[config.mk]
export PLATFORM = asap7
export DESIGN_NAME = mult_div_unit
export DESIGN_NICKNAME = d
export VERILOG_FILES = /design/src/rtl/mult_div_unit.sv
export SDC_FILE = /design/constraint.sdc
export NUM_CORES = 1
export LEC_CHECK = 0
export BUFFER_PORTS_ARGS = -buffer_cell BUFx2_ASAP7_75t_R
export CAP_MARGIN = 30
export CORE_MARGIN = 2
export CORE_UTILIZATION = 39
export CORNER = TC
export DETAILED_ROUTE_END_ITERATION = 8
export GPL_ROUTABILITY_DRIVEN = 0
export SETUP_SLACK_MARGIN = 10.0
export SLEW_MARGIN = 20
export SYNTH_ARGS = -nofsm -noshare
export SYNTH_HDL_FRONTEND = slang
export SYNTH_SLANG_ARGS = --single-unit
[constraint.sdc]
# times in ps, capacitances in fF
create_clock -name clk -period 570 [get_ports clk]
set_input_delay 85.5 -clock clk [delete_from_list [all_inputs] [get_ports clk]]
set_output_delay 85.5 -clock clk [all_outputs]
set_load 10 [all_outputs]
[src/rtl/mult_div_unit.sv]
// mult_div_unit: sequential signed multiply/divide for the multicycle datapath.
// Both operations run on operand magnitudes, one bit per cycle for WIDTH cycles,
// and the signs are applied in FIX. A divide by zero goes straight to FIX and
// leaves hi/lo untouched.
//
// state | meaning
// IDLE  | waiting for start with a valid op
// RUN   | one shift-add (mult) or restoring-subtract (div) step per cycle
// FIX   | sign correction, result load into hi/lo, done pulse
module mult_div_unit #(
    parameter int WIDTH = 32
) (
    input  logic             clk,
    input  logic             reset,
    input  logic             start,
    input  logic [1:0]       op,
    input  logic [WIDTH-1:0] a,
    input  logic [WIDTH-1:0] b,
    output logic [WIDTH-1:0] hi,
    output logic [WIDTH-1:0] lo,
    output logic             busy,
    output logic             done,
    output logic             div_zero
);

    localparam int CW = $clog2(WIDTH);

    typedef enum logic [1:0] {IDLE, RUN, FIX} state_t;

    state_t             state, state_nxt;
    logic [2*WIDTH-1:0] acc;
    logic [WIDTH-1:0]   mag_a, mag_b;
    logic               op_div, a_neg, b_neg, zero_flag;
    logic [CW-1:0]      cnt;

    logic               accept, req_div, b_zero;
    logic [WIDTH:0]     mul_sum, div_shift, div_diff;
    logic               div_ge;
    logic [2*WIDTH-1:0] prod_fix;
    logic [WIDTH-1:0]   quo_fix, rem_fix;

    // Request decode; only 01 and 10 are real operations.
    always_comb begin
        req_div = (op == 2'b10);
        accept  = start && ((op == 2'b01) || (op == 2'b10));
        b_zero  = (b == '0);
    end

    // Next-state logic.
    always_comb begin
        state_nxt = state;
        case (state)
            IDLE: if (accept) state_nxt = (req_div && b_zero) ? FIX : RUN;
            RUN:  if (cnt == CW'(WIDTH - 1)) state_nxt = FIX;
            FIX:  state_nxt = IDLE;
            default: state_nxt = IDLE;
        endcase
    end

    // State register.
    always_ff @(posedge clk or negedge reset) begin
        if (!reset) state <= IDLE;
        else        state <= state_nxt;
    end

    // Per-iteration arithmetic and final sign correction.
    // For div, acc holds {remainder, quotient}; the quotient half starts as the dividend.
    always_comb begin
        mul_sum   = {1'b0, acc[2*WIDTH-1:WIDTH]} + (mag_b[0] ? {1'b0, mag_a} : '0);
        div_shift = {acc[2*WIDTH-1:WIDTH], acc[WIDTH-1]};
        div_ge    = (div_shift >= {1'b0, mag_b});
        div_diff  = div_shift - {1'b0, mag_b};
        prod_fix  = (a_neg ^ b_neg) ? -acc : acc;
        quo_fix   = (a_neg ^ b_neg) ? -acc[WIDTH-1:0] : acc[WIDTH-1:0];
        rem_fix   = a_neg ? -acc[2*WIDTH-1:WIDTH] : acc[2*WIDTH-1:WIDTH];
    end

    // Operand capture, iteration datapath and result registers.
    always_ff @(posedge clk or negedge reset) begin
        if (!reset) begin
            acc       <= '0;
            mag_a     <= '0;
            mag_b     <= '0;
            op_div    <= 1'b0;
            a_neg     <= 1'b0;
            b_neg     <= 1'b0;
            zero_flag <= 1'b0;
            cnt       <= '0;
            hi        <= '0;
            lo        <= '0;
        end else begin
            case (state)
                IDLE: begin
                    if (accept) begin
                        op_div    <= req_div;
                        a_neg     <= a[WIDTH-1];
                        b_neg     <= b[WIDTH-1];
                        mag_a     <= a[WIDTH-1] ? -a : a;
                        mag_b     <= b[WIDTH-1] ? -b : b;
                        zero_flag <= req_div && b_zero;
                        cnt       <= '0;
                        acc       <= req_div ? {{WIDTH{1'b0}}, (a[WIDTH-1] ? -a : a)} : '0;
                    end
                end
                RUN: begin
                    cnt <= cnt + CW'(1);
                    if (op_div) begin
                        acc <= {(div_ge ? div_diff[WIDTH-1:0] : div_shift[WIDTH-1:0]),
                                acc[WIDTH-2:0], div_ge};
                    end else begin
                        acc   <= {mul_sum, acc[WIDTH-1:1]};
                        mag_b <= mag_b >> 1;
                    end
                end
                FIX: begin
                    if (!zero_flag) begin
                        if (op_div) begin
                            hi <= rem_fix;
                            lo <= quo_fix;
                        end else begin
                            hi <= prod_fix[2*WIDTH-1:WIDTH];
                            lo <= prod_fix[WIDTH-1:0];
                        end
                    end
                end
                default: ;
            endcase
        end
    end

    // Registered status outputs.
    always_ff @(posedge clk or negedge reset) begin
        if (!reset) begin
            busy     <= 1'b0;
            done     <= 1'b0;
            div_zero <= 1'b0;
        end else begin
            busy     <= (state_nxt != IDLE);
            done     <= (state == FIX);
            div_zero <= (state == FIX) && zero_flag;
        end
    end

endmodule

Yosys cells after proc, flatten, opt, wreduce, memory -nomap -nowiden
Cells that the tools add are included.
{ "classes": {"bitwise": 2, "addsub": 8, "magnitude_cmp": 1, "eq_ne": 7, "reduce_logical": 12, "mux": 22} }
{ "op_table": {"columns": ["operator", "n"], "rows": [
  ["32-bit 2-to-1 mux", 11],
  ["64-bit 2-to-1 mux", 3],
  ["32-bit negation", 4],
  ["64-bit one-hot mux with 2 select lines", 1],
  ["64-bit negation", 1],
  ["32-bit one-hot mux with 2 select lines", 1],
  ["32-bit by 32-bit adder with 33-bit output", 1],
  ["33-bit by 32-bit greater-or-equal comparator with 1-bit output", 1],
  ["32-bit zero test", 1],
  ["32-bit subtractor", 1],
  ["5-bit one-hot mux with 2 select lines", 1],
  ["2-bit 2-to-1 mux", 3],
  ["2-bit AND reduction", 3],
  ["5-bit by 1-bit adder with 5-bit output (second input constant)", 1],
  ["5-bit == test (second input constant)", 1],
  ["5-bit 2-to-1 mux", 1],
  ["2-bit by 1-bit == test with 1-bit output (second input constant)", 2],
  ["2-bit == test (second input constant)", 2],
  ["2-bit != test (second input constant)", 2],
  ["2-bit one-hot mux with 2 select lines", 1],
  ["2-bit nonzero test", 2],
  ["1-bit logical AND", 3],
  ["3-bit AND reduction", 1],
  ["2-bit zero test", 1],
  ["3 further kinds", 3]
]} }
{ "word_totals": {"out_inout_bits": 67, "wordCells": 66, "in_bits": 69, "register_bits": 206} }

Longest topological paths before layout
Gate-level depths: netlist of the first run.
{ "logic_depth": {"depth_word": 6, "depth_mapped": 19, "mapped_depth_nobuf": 12} }

Worst setup path after synthesis of the first run
OpenSTA, ideal clock, no wires.
{ "synth_path": {"kind": "register -> register", "from": "register mag_b[0]", "to": "register acc[61]", "t_arrival_ps": 639.7, "path_stages_with_launch": 20, "n_path_buf": 7, "synth_period_minus_slack_ps": 660.1, "setup_slack_ps": -90.1, "setup_ps": 20.4, "t_required_ps": 549.6, "cell_sequence": "DFFASRHQNx1 > BUFx2 > BUFx2 > BUFx2 > BUFx2 > BUFx2 > BUFx2 > BUFx2 > OR2x2 > FAx1 > INVx1 > OR4x1 > OA21x2 > AO31x2 > AO22x1 > OAI21x1 > AO21x1 > XNOR2x2 > AO32x1 > NOR2x1"} }
{ "synth_via": {"elab_chain_cells": 4} }
{ "synth_rtl": {"columns": ["element", "line_no", "source"], "rows": [
  ["start, declared", "32", "logic [WIDTH-1:0] mag_a, mag_b;"],
  ["start signal, assigned", "99", "mag_b <= b[WIDTH-1] ? -b : b;"],
  ["start signal, assigned", "112", "mag_b <= mag_b >> 1;"],
  ["32-bit 2-to-1 mux, or another cell as far along", "69", "mul_sum = {1'b0, acc[2*WIDTH-1:WIDTH]} + (mag_b[0] ? {1'b0, mag_a} : '0);"],
  ["32-bit by 32-bit adder with 33-bit output / 32-bit 2-to-1 mux (equally long branches)", "69, 108", null],
  ["64-bit 2-to-1 mux (*)", "107", "if (op_div) begin"],
  ["64-bit one-hot mux with 2 select lines (*)", "92", "case (state)"],
  ["end signal, assigned", "102", "acc <= req_div ? {{WIDTH{1'b0}}, (a[WIDTH-1] ? -a : a)} : '0;"],
  ["end signal, assigned", "108", "acc <= {(div_ge ? div_diff[WIDTH-1:0] : div_shift[WIDTH-1:0]),"],
  ["end signal, assigned", "111", "acc <= {mul_sum, acc[WIDTH-1:1]};"],
  ["end, declared", "31", "logic [2*WIDTH-1:0] acc;"]
]} }
Mark *: on every way between the ends. The rest lies on a longest branch, timed or not.
A chain may end at the register's enable or synchronous reset.

Final worst setup path of the first run
Same ends and word-level chain as after synthesis.

==> impl_metrics.json, run 1 <==
{
  "status": "finished clean",
  "dpl.hpwl_um": 6000,
  "clk_latency_ps": 85,
  "rsz0062_at_grt": "false",
  "syn_to_final_growth_pct": 9.46,
  "hp-class": "in -> async",
  "grt_usage_pct": 9.36,
  "final.min_clock_period_ps": 498,
  "finalMaxSlewViolations": 0,
  "dieHeight_um": 31.1,
  "synth-seq-cells": 206,
  "rows": 99,
  "drtPass1Iterations": 4,
  "ant_nets": 0,
  "pre_cts_slack_ps": 18.0,
  "vias": 22700,
  "netlist_instances": 2269,
  "drc": 0,
  "fill_cells": 3652,
  "cts_resized": 0,
  "numCtsBuffers": 15,
  "peakVddDrop_mv": 6.45,
  "cts-root-buf": "BUFx8",
  "grt_pass1_wl_um": 11700,
  "worstRegToRegCells": 10,
  "wl_per_cell_um": 2.82,
  "multi_input_area_um2": 187,
  "rr_startpoint": "mag_b[0]",
  "required_ps": 635,
  "cts.sinks": 206,
  "max_freq_ghz": 2.01,
  "grt_pass1_vias": 20200,
  "layout_commonest_cell": "AO21x1",
  "avgSynthCellArea_um2": 0.126,
  "whs_ps": 2.07,
  "synthArstFlopShare_pct": 100,
  "grt_max_degree": 98,
  "regToRegSetupSlack_ps": 72,
  "regToRegEndpoint": "acc[61]",
  "post-cts-setup-buffers": 0,
  "antenna_cells": 0,
  "fin_worst_skew_ps": 7.34,
  "tns_ps": 0,
  "finalHoldViolCount": 0,
  "core_um2": 722,
  "yosys_warnings": 1,
  "ys.flop_type": "DFFASRHQNx1",
  "setup_slack_ps": 72.2,
  "dieArea_um2": 966,
  "final_cell_mix": "248 x AO21x1, 216 x XNOR2x2, 206 x DFFASRHQNx1, 206 x TIEHIx1, 199 x INVx1",
  "p_leak_nw": 229,
  "routed_wl_um": 7860,
  "globalRouteOverflowTotal": 0,
  "cts.reportedPaths.clkPinSlew_ps": 17,
  "arrival_ps": 562,
  "htree_levels": 1,
  "nets": 2605,
  "fin_crit_sh_pct": 87.3,
  "drive_gt1_share_pct": 40.4,
  "final_area_um2": 313,
  "path_class": "reg -> reg",
  "drt_iter0_drc": 601,
  "final-seq-area_um2": 78.1,
  "final_cells": 2789,
  "setup.worst_path.start_class": "flop",
  "viasPerCell": 8.12,
  "tritoncts": "done",
  "maxCapViolCount": 0,
  "placed_area_um2": 307,
  "tightest_slew_ps": 219,
  "finalSetupViolations": 0,
  "pin_count": 136,
  "ys_seq_area_share_pct": 27.3,
  "cp-end-kind": "flop",
  "cp_max_fo": 67,
  "cts_buffer_depth": 3,
  "numPlacedInstances": 2764,
  "cts.hold.buffers_added": 0,
  "max_slew_margin_pct": 31.6,
  "die_x_um": 31.1,
  "synth_area_um2": 286,
  "start_util_pct": 39.6,
  "p_per_area_nw_per_um2": 17000,
  "ys_types": 41,
  "portBuffers": 135
}
synth_stat cells (2+ instances only):
cell | count | share of area (%)
AND2x2 | 188 | 5.7
AND3x1 | 79 | 2.4
AND4x1 | 35 | 1.2
AND5x1 | 17 | 0.69
AO211x2 | 5 | 0.41
AO21x1 | 248 | 7.6
AO221x1 | 31 | 1.6
AO222x2 | 4 | 0.24
AO22x1 | 14 | 0.64
AO31x2 | 3 | 0.24
AO32x1 | 23 | 0.94
AOI211x1 | 7 | 0.43
AOI21x1 | 62 | 2.5
AOI221x1 | 5 | 0.36
AOI22x1 | 4 | 0.20
BUFx2 | 165 | 4.2
DFFASRHQNx1 | 206 | 27
FAx1 | 2 | 0.14
INVx1 | 200 | 3.1
MAJx2 | 35 | 1.6
NAND2x1 | 110 | 3.4
NAND3x1 | 9 | 0.50
NOR2x1 | 77 | 2.4
NOR3x1 | 9 | 0.50
OA211x2 | 78 | 3.2
OA21x2 | 151 | 5.4
OA22x2 | 4 | 0.20
OA31x2 | 7 | 0.54
OAI21x1 | 42 | 1.7
OAI22x1 | 8 | 0.41
OR2x2 | 61 | 1.9
OR3x1 | 84 | 2.6
OR4x1 | 25 | 0.89
OR5x1 | 13 | 0.53
XNOR2x2 | 216 | 12
XOR2x2 | 37 | 2.1
cell families after synthesis:
family	synth area share (%)
adder cells (fa/ha/maj)	1.75
AO/OA/AOI/OAI	26.8
flip-flops	27.3
other	0.0153
AND/OR/NAND/NOR	22.7
XOR/XNOR	14.2
buffers and inverters	7.26
registers in the layout, indices dropped and copies added, names as in the netlist, 2 cells and up:
register	cells
cnt	5
mag_a	32
lo	32
acc	64
hi	32
state	2
mag_b	32
report_power, final:
part	switching [mW]	internal, mW	total [mW]
combinational	1.88	2.14	4.02
clock	0.167	0.193	0.360
sequential	0.296	0.661	0.958
total	2.34	3.00	5.34
worst max-delay path by stage:
| stage | from | endpoint | slack (ps) | cells after the start |
|---|---|---|---|---|
| 6_report | mag_b[0] | acc[61] | 72 | 10 |
| 5_1_grt | mag_b[0] | acc[61] | 59 | 11 |
| 4_1_cts | mag_b[0] | acc[62] | 79 | 11 |
| 3_5_place_dp | a[3] | acc[29] | 18 | 11 |
| 3_3_place_gp | a[3] | acc[29] | 20 | 11 |
| 2_1_floorplan | mag_b[0] | acc[61] | 13 | 19 |
worst max-delay path, cell delays in order, from the launching register on:
cell         delay (ps)
DFFASRHQNx1          88
BUFx10               54
BUFx6f               50
NOR2x1               27
XNOR2x2              46
OR5x1                42
OAI21x1              27
AO21x1               32
XNOR2x2              38
AO32x1               31
NOR2x1               11
layout make-up:
cell class,instances,area share [%]
inverter,200,2.80
clock inverter,3,0.154
tap,248,2.31
clock buffer,21,1.68
sequential,206,24.9
tie,206,2.88
multi-input combinational,1697,59.8
timing repair buffer,208,5.47
layer usage:
layer	wire (um)	global-route usage, %
M5	212	1.73
M2	2920	21.8
M4	707	1.49
M6	0	0
M7	0	0
M3	4010	20.1
stage by stage:
step                      power (mW)  util (%)
after floorplan                 4.48         -
after global placement          4.93      42.5
after detailed placement        4.95      42.5
after CTS                       5.32      43.3
after global routing            5.51      43.4
final                           5.34      43.4
Power figures use the tool's default switching activity.
==> inputs of run 2 (changes only) <==
Clock period 570 ps to 645 ps, I/O delays scaled along.
==> run 2 against run 1 <==
Effect of this change:
- die area unchanged
- first-iteration DRC count increased by 16%
- clock skew increased by 2.9 ps
- utilization decreased by 0.43 points
- sequential power decreased by 7.7%
- cell count decreased by 0.93%
- setup slack improved by 37 ps
- global-route usage decreased by 0.18 points
- non-clock buffer count decreased by 26
- critical path depth increased by 1
- total power decreased by 12%
- via count decreased by 1.8%
- critical path type unchanged
==> impl_metrics.json, run 2 (synthesis results as in run 1) <==
{
  "status": "finished clean",
  "fill_cells": 3715,
  "p_leak_nw": 225,
  "tritoncts": "done",
  "viasPerCell": 8.05,
  "cp_slowest_stage_delay_ps": 88,
  "core_um2": 722,
  "start_util_pct": 39.6,
  "final.min_clock_period_ps": 535,
  "drc": 0,
  "numCtsBuffers": 14,
  "regMostFlops": "acc",
  "dpl.hpwl_um": 5920,
  "peakVddDrop_mv": 4.82,
  "vias": 22200,
  "setup_slack_ps": 110,
  "routedLengthm2_um": 2800,
  "grt_usage_pct": 9.19,
  "cts-root-buf": "BUFx8",
  "path_cells": "BUFx10 -> NOR2x1 -> XNOR2x2 -> OA31x2 -> OR4x1 -> OA221x2 -> OA21x2 -> OAI21x1 -> AO21x1 -> XOR2x2 -> AO221x1",
  "dieHeight_um": 31.1,
  "setup.worst_path.start_class": "flop",
  "pin_count": 136,
  "clkPwrFrac_pct": 6.5,
  "cts.hold.buffers_added": 0,
  "cp_max_fo": 101,
  "htree_levels": 1,
  "rr_startpoint": "mag_b[0]",
  "grt_max_degree": 102,
  "max_freq_ghz": 1.87,
  "p_per_area_nw_per_um2": 15100,
  "finalSetupViolations": 0,
  "switchingPower_mw": 2.05,
  "cts.sinks": 206,
  "crit_start": "mag_b[0]",
  "final_cells": 2763,
  "crit_buf_inv": 1,
  "cts.reportedPaths.clkPinSlew_ps": 17,
  "whs_ps": 24.9,
  "wl_per_cell_um": 2.80,
  "cts_resized": 0,
  "dieArea_um2": 966,
  "grt_pass1_wl_um": 11400,
  "clk_latency_ps": 87,
  "hp-class": "in -> async",
  "path_class": "reg -> reg",
  "fin_crit_sh_pct": 83.0,
  "cp-end-kind": "flop",
  "tightest_slew_ps": 212,
  "finalMaxSlewViolations": 0,
  "fin_worst_skew_ps": 10.3,
  "layout_commonest_cell": "AO21x1",
  "nets": 2578,
  "largest_reg_flops": 64,
  "power_frac_comb_pct": 74.5,
  "rsz0062_at_grt": "false",
  "grt_pass1_vias": 19800,
  "drt_iter0_drc": 698,
  "final_cell_mix": "248 x AO21x1, 216 x XNOR2x2, 206 x DFFASRHQNx1, 206 x TIEHIx1, 199 x INVx1",
  "globalRouteOverflowTotal": 0,
  "portBuffers": 135,
  "tns_ps": 0,
  "sw_frac_of_total_pct": 43.9,
  "routed_wl_um": 7740,
  "drtPass1Iterations": 4,
  "syn_to_final_growth_pct": 8.38,
  "ant_nets": 0,
  "drive_gt1_share_pct": 39.8,
  "m3_length_um": 3930,
  "antenna_cells": 0,
  "max_slew_margin_pct": 33.8,
  "post-cts-setup-buffers": 0,
  "finalHoldViolCount": 0,
  "p_int_mw": 2.62,
  "seq_power_share_pct": 18.9,
  "critPathSlowestCell": "DFFASRHQNx1",
  "required_ps": 709,
  "pre_cts_slack_ps": 49.0,
  "m4_length_um": 718,
  "die_x_um": 31.1,
  "cts_buffer_depth": 3,
  "arrival_ps": 599,
  "critPathTopFamily": "compound AO/OA/AOI/OAI gates",
  "rows": 99,
  "maxCapViolCount": 0,
  "numPlacedInstances": 2739
}
-- run 2: final timing paths --
check	endpoint	slack, ps	cells past startpoint
setup / recovery	acc[59]	110	11
hold / removal	busy	25	1
setup reg to reg	acc[59]	110	11
hold reg to reg	zero_flag	60	1
max in group asynchronous	hi[26]	473	2
min in group clk	mag_a[0]	41	2
-- run 2: area by class of cell --
cell class | count | area, um^2 | area share, %
Multi-Input combinational cell | 1697 | 187 | 60.4
Sequential cell | 206 | 78.1 | 25.2
Timing Repair Buffer | 182 | 14.5 | 4.68
Tie cell | 206 | 9.01 | 2.91
Inverter | 200 | 8.76 | 2.83
Tap cell | 248 | 7.23 | 2.33
Clock buffer | 20 | 4.94 | 1.59
Clock inverter | 4 | 0.321 | 0.103
-- run 2: layer usage --
layer	share of wire, %	up-vias	global-route usage, %
M1	-	8110	-
M2	36	12600	20.7
M3	51	1318	19.6
M4	9.3	178	1.87
M5	3.7	4	2.30
M6	0	2	0
M7	0.052	-	0.0460
-- run 2: power by group through the flow --
stage	sequential (mW)	combinational, mW	clock (mW)
floorplan	0.723	3.22	0
global placement	0.888	3.44	0
detailed placement	0.891	3.46	0
CTS	0.883	3.47	0.310
global route	0.898	3.61	0.320
finish	0.884	3.48	0.305
-- run 2: metrics by stage --
step                util, %  area, um^2  power (mW)
detailed placement     42.2         305        4.35
global placement       42.2         305        4.33
CTS                    43.0         310        4.66
finish                 43.0         310        4.67
floorplan                 -         295        3.95
global route           43.0         310        4.83
==> inputs of run 3 (changes only) <==
Clock period 645 ps to 520 ps, I/O delays scaled along.
==> run 3 against run 2 <==
Effect of this change:
- setup slack got worse by 100 ps
- sequential cell count did not move
- register-to-register slack worse by 100 ps
- largest cell class unchanged
- total power up 27%
- largest power group unchanged
==> impl_metrics.json, run 3 (synthesis results as in run 1) <==
{
  "layout_commonest_cell": "AO21x1",
  "drc": 0,
  "power_frac_comb_pct": 75.9,
  "cp_max_fo": 83,
  "max_slew_margin_pct": 25.9,
  "start_util_pct": 39.6,
  "pre_cts_slack_ps": -10.2,
  "max_freq_ghz": 1.95,
  "sw_frac_of_total_pct": 43.6,
  "setup_slack_ps": 8.08,
  "crit_start": "mag_b[0]",
  "utilization_pct": 43.8,
  "fin_crit_sh_pct": 98.4,
  "final_area_um2": 316,
  "regMostFlops": "acc",
  "die_x_um": 31.1,
  "tritoncts": "done",
  "cts.sinks": 206,
  "portBuffers": 135,
  "grt_max_degree": 85,
  "p_leak_nw": 233,
  "numCtsBuffers": 15,
  "rsz0062_at_grt": "false",
  "hp-class": "in -> async",
  "ant_nets": 0,
  "final.min_clock_period_ps": 512,
  "cts.reportedPaths.clkPinSlew_ps": 16,
  "grt_pass1_vias": 20100,
  "finalHoldViolCount": 0,
  "tns_ps": 0,
  "seq_power_share_pct": 17.1,
  "globalRouteOverflowTotal": 0,
  "viasPerCell": 7.99,
  "required_ps": 585,
  "vias": 22500,
  "htree_levels": 1,
  "grt_usage_pct": 9.39,
  "syn_to_final_growth_pct": 10.5,
  "cp-end-kind": "flop",
  "routed_wl_um": 7860,
  "drive_gt1_share_pct": 41.1,
  "pin_count": 136,
  "setup.worst_path.start_class": "flop",
  "switchingPower_mw": 2.58,
  "tightest_slew_ps": 237,
  "dieHeight_um": 31.1,
  "drt_iter0_drc": 643,
  "cts-root-buf": "BUFx8",
  "largest_reg_flops": 64,
  "rows": 99,
  "dpl.hpwl_um": 6070,
  "path_class": "reg -> reg",
  "antenna_cells": 0,
  "wl_per_cell_um": 2.79,
  "drtPass1Iterations": 4,
  "grt_pass1_wl_um": 11700,
  "fin_worst_skew_ps": 10.4,
  "finalSetupViolations": 0,
  "status": "finished clean",
  "cts_buffer_depth": 3,
  "peakVddDrop_mv": 6.22,
  "maxCapViolCount": 0,
  "dieArea_um2": 966,
  "core_um2": 722,
  "clkPwrFrac_pct": 7.0,
  "finalMaxSlewViolations": 0,
  "p_per_area_nw_per_um2": 18700,
  "p_int_mw": 3.33,
  "clk_latency_ps": 88,
  "arrival_ps": 576,
  "final_cell_mix": "248 x AO21x1, 216 x XNOR2x2, 206 x DFFASRHQNx1, 206 x TIEHIx1, 199 x INVx1",
  "placed_area_um2": 309,
  "rr_startpoint": "mag_b[0]",
  "nets": 2632
}
[run 3: repair_timing]
| item | 4_1_cts | 5_1_grt |
|---|---|---|
| gates resized for setup | 0 | 0 |
| hold endpoints to repair | 0 | 2 |
| setup buffers | 0 | 3 |
| hold buffers | 0 | 1 |
| setup endpoints to repair | 0 | 3 |
[run 3: worst max-delay path: stages, from the launching register on]
cell         delay (ps)
DFFASRHQNx1          56
BUFx3                28
BUFx10               35
NOR2x1               40
XNOR2x2              46
OA31x2               31
OR5x1                51
OAI21x1              26
AO21x1               33
XNOR2x2              39
AO32x1               32
NOR2x1               11
[run 3: final timing paths]
check                      slack [ps]  depth (start not counted)         to
min in group clk                   20                          2     op_div
hold reg to reg                    61                          1  zero_flag
hold / removal                     15                          2     acc[5]
max in group asynchronous         385                          3    acc[61]
setup / recovery                    8                         11    acc[61]
setup reg to reg                    8                         11    acc[61]
[run 3: stage by stage]
stage,std cells,hold WS [ps],power (mW)
after global routing,2817,14.7,6.11
after global placement,2787,59.5,5.44
after CTS,2812,14.2,5.89
after floorplan,2474,56.8,4.92
final,2817,15.0,5.91
after detailed placement,2787,60.8,5.46
[run 3: layout make-up]
cell class / count / area, um^2
clock inverter: 3 / 0.831
clock buffer: 22 / 5.51
inverter: 200 / 8.76
sequential: 206 / 78.1
fill: 3748 / 406
tap: 248 / 7.23
tie: 206 / 9.01
multi-input combinational: 1697 / 187
timing repair buffer: 235 / 19.5
[run 3: routing by layer]
layer  track usage, %  wire (um)
M2               21.0       2820
M5               2.17        280
M7             0.0345          3
M4               1.91        714
M3               20.2       4030
M6              0.150         14
[run 3: power by group through the flow]
stage	registers, mW	clock network, mW	logic [mW]
global placement	1.02	0	4.41
detailed placement	1.02	0	4.44
CTS	1.02	0.418	4.45
finish	1.01	0.413	4.49
floorplan	0.896	0	4.03
global route	1.03	0.432	4.65
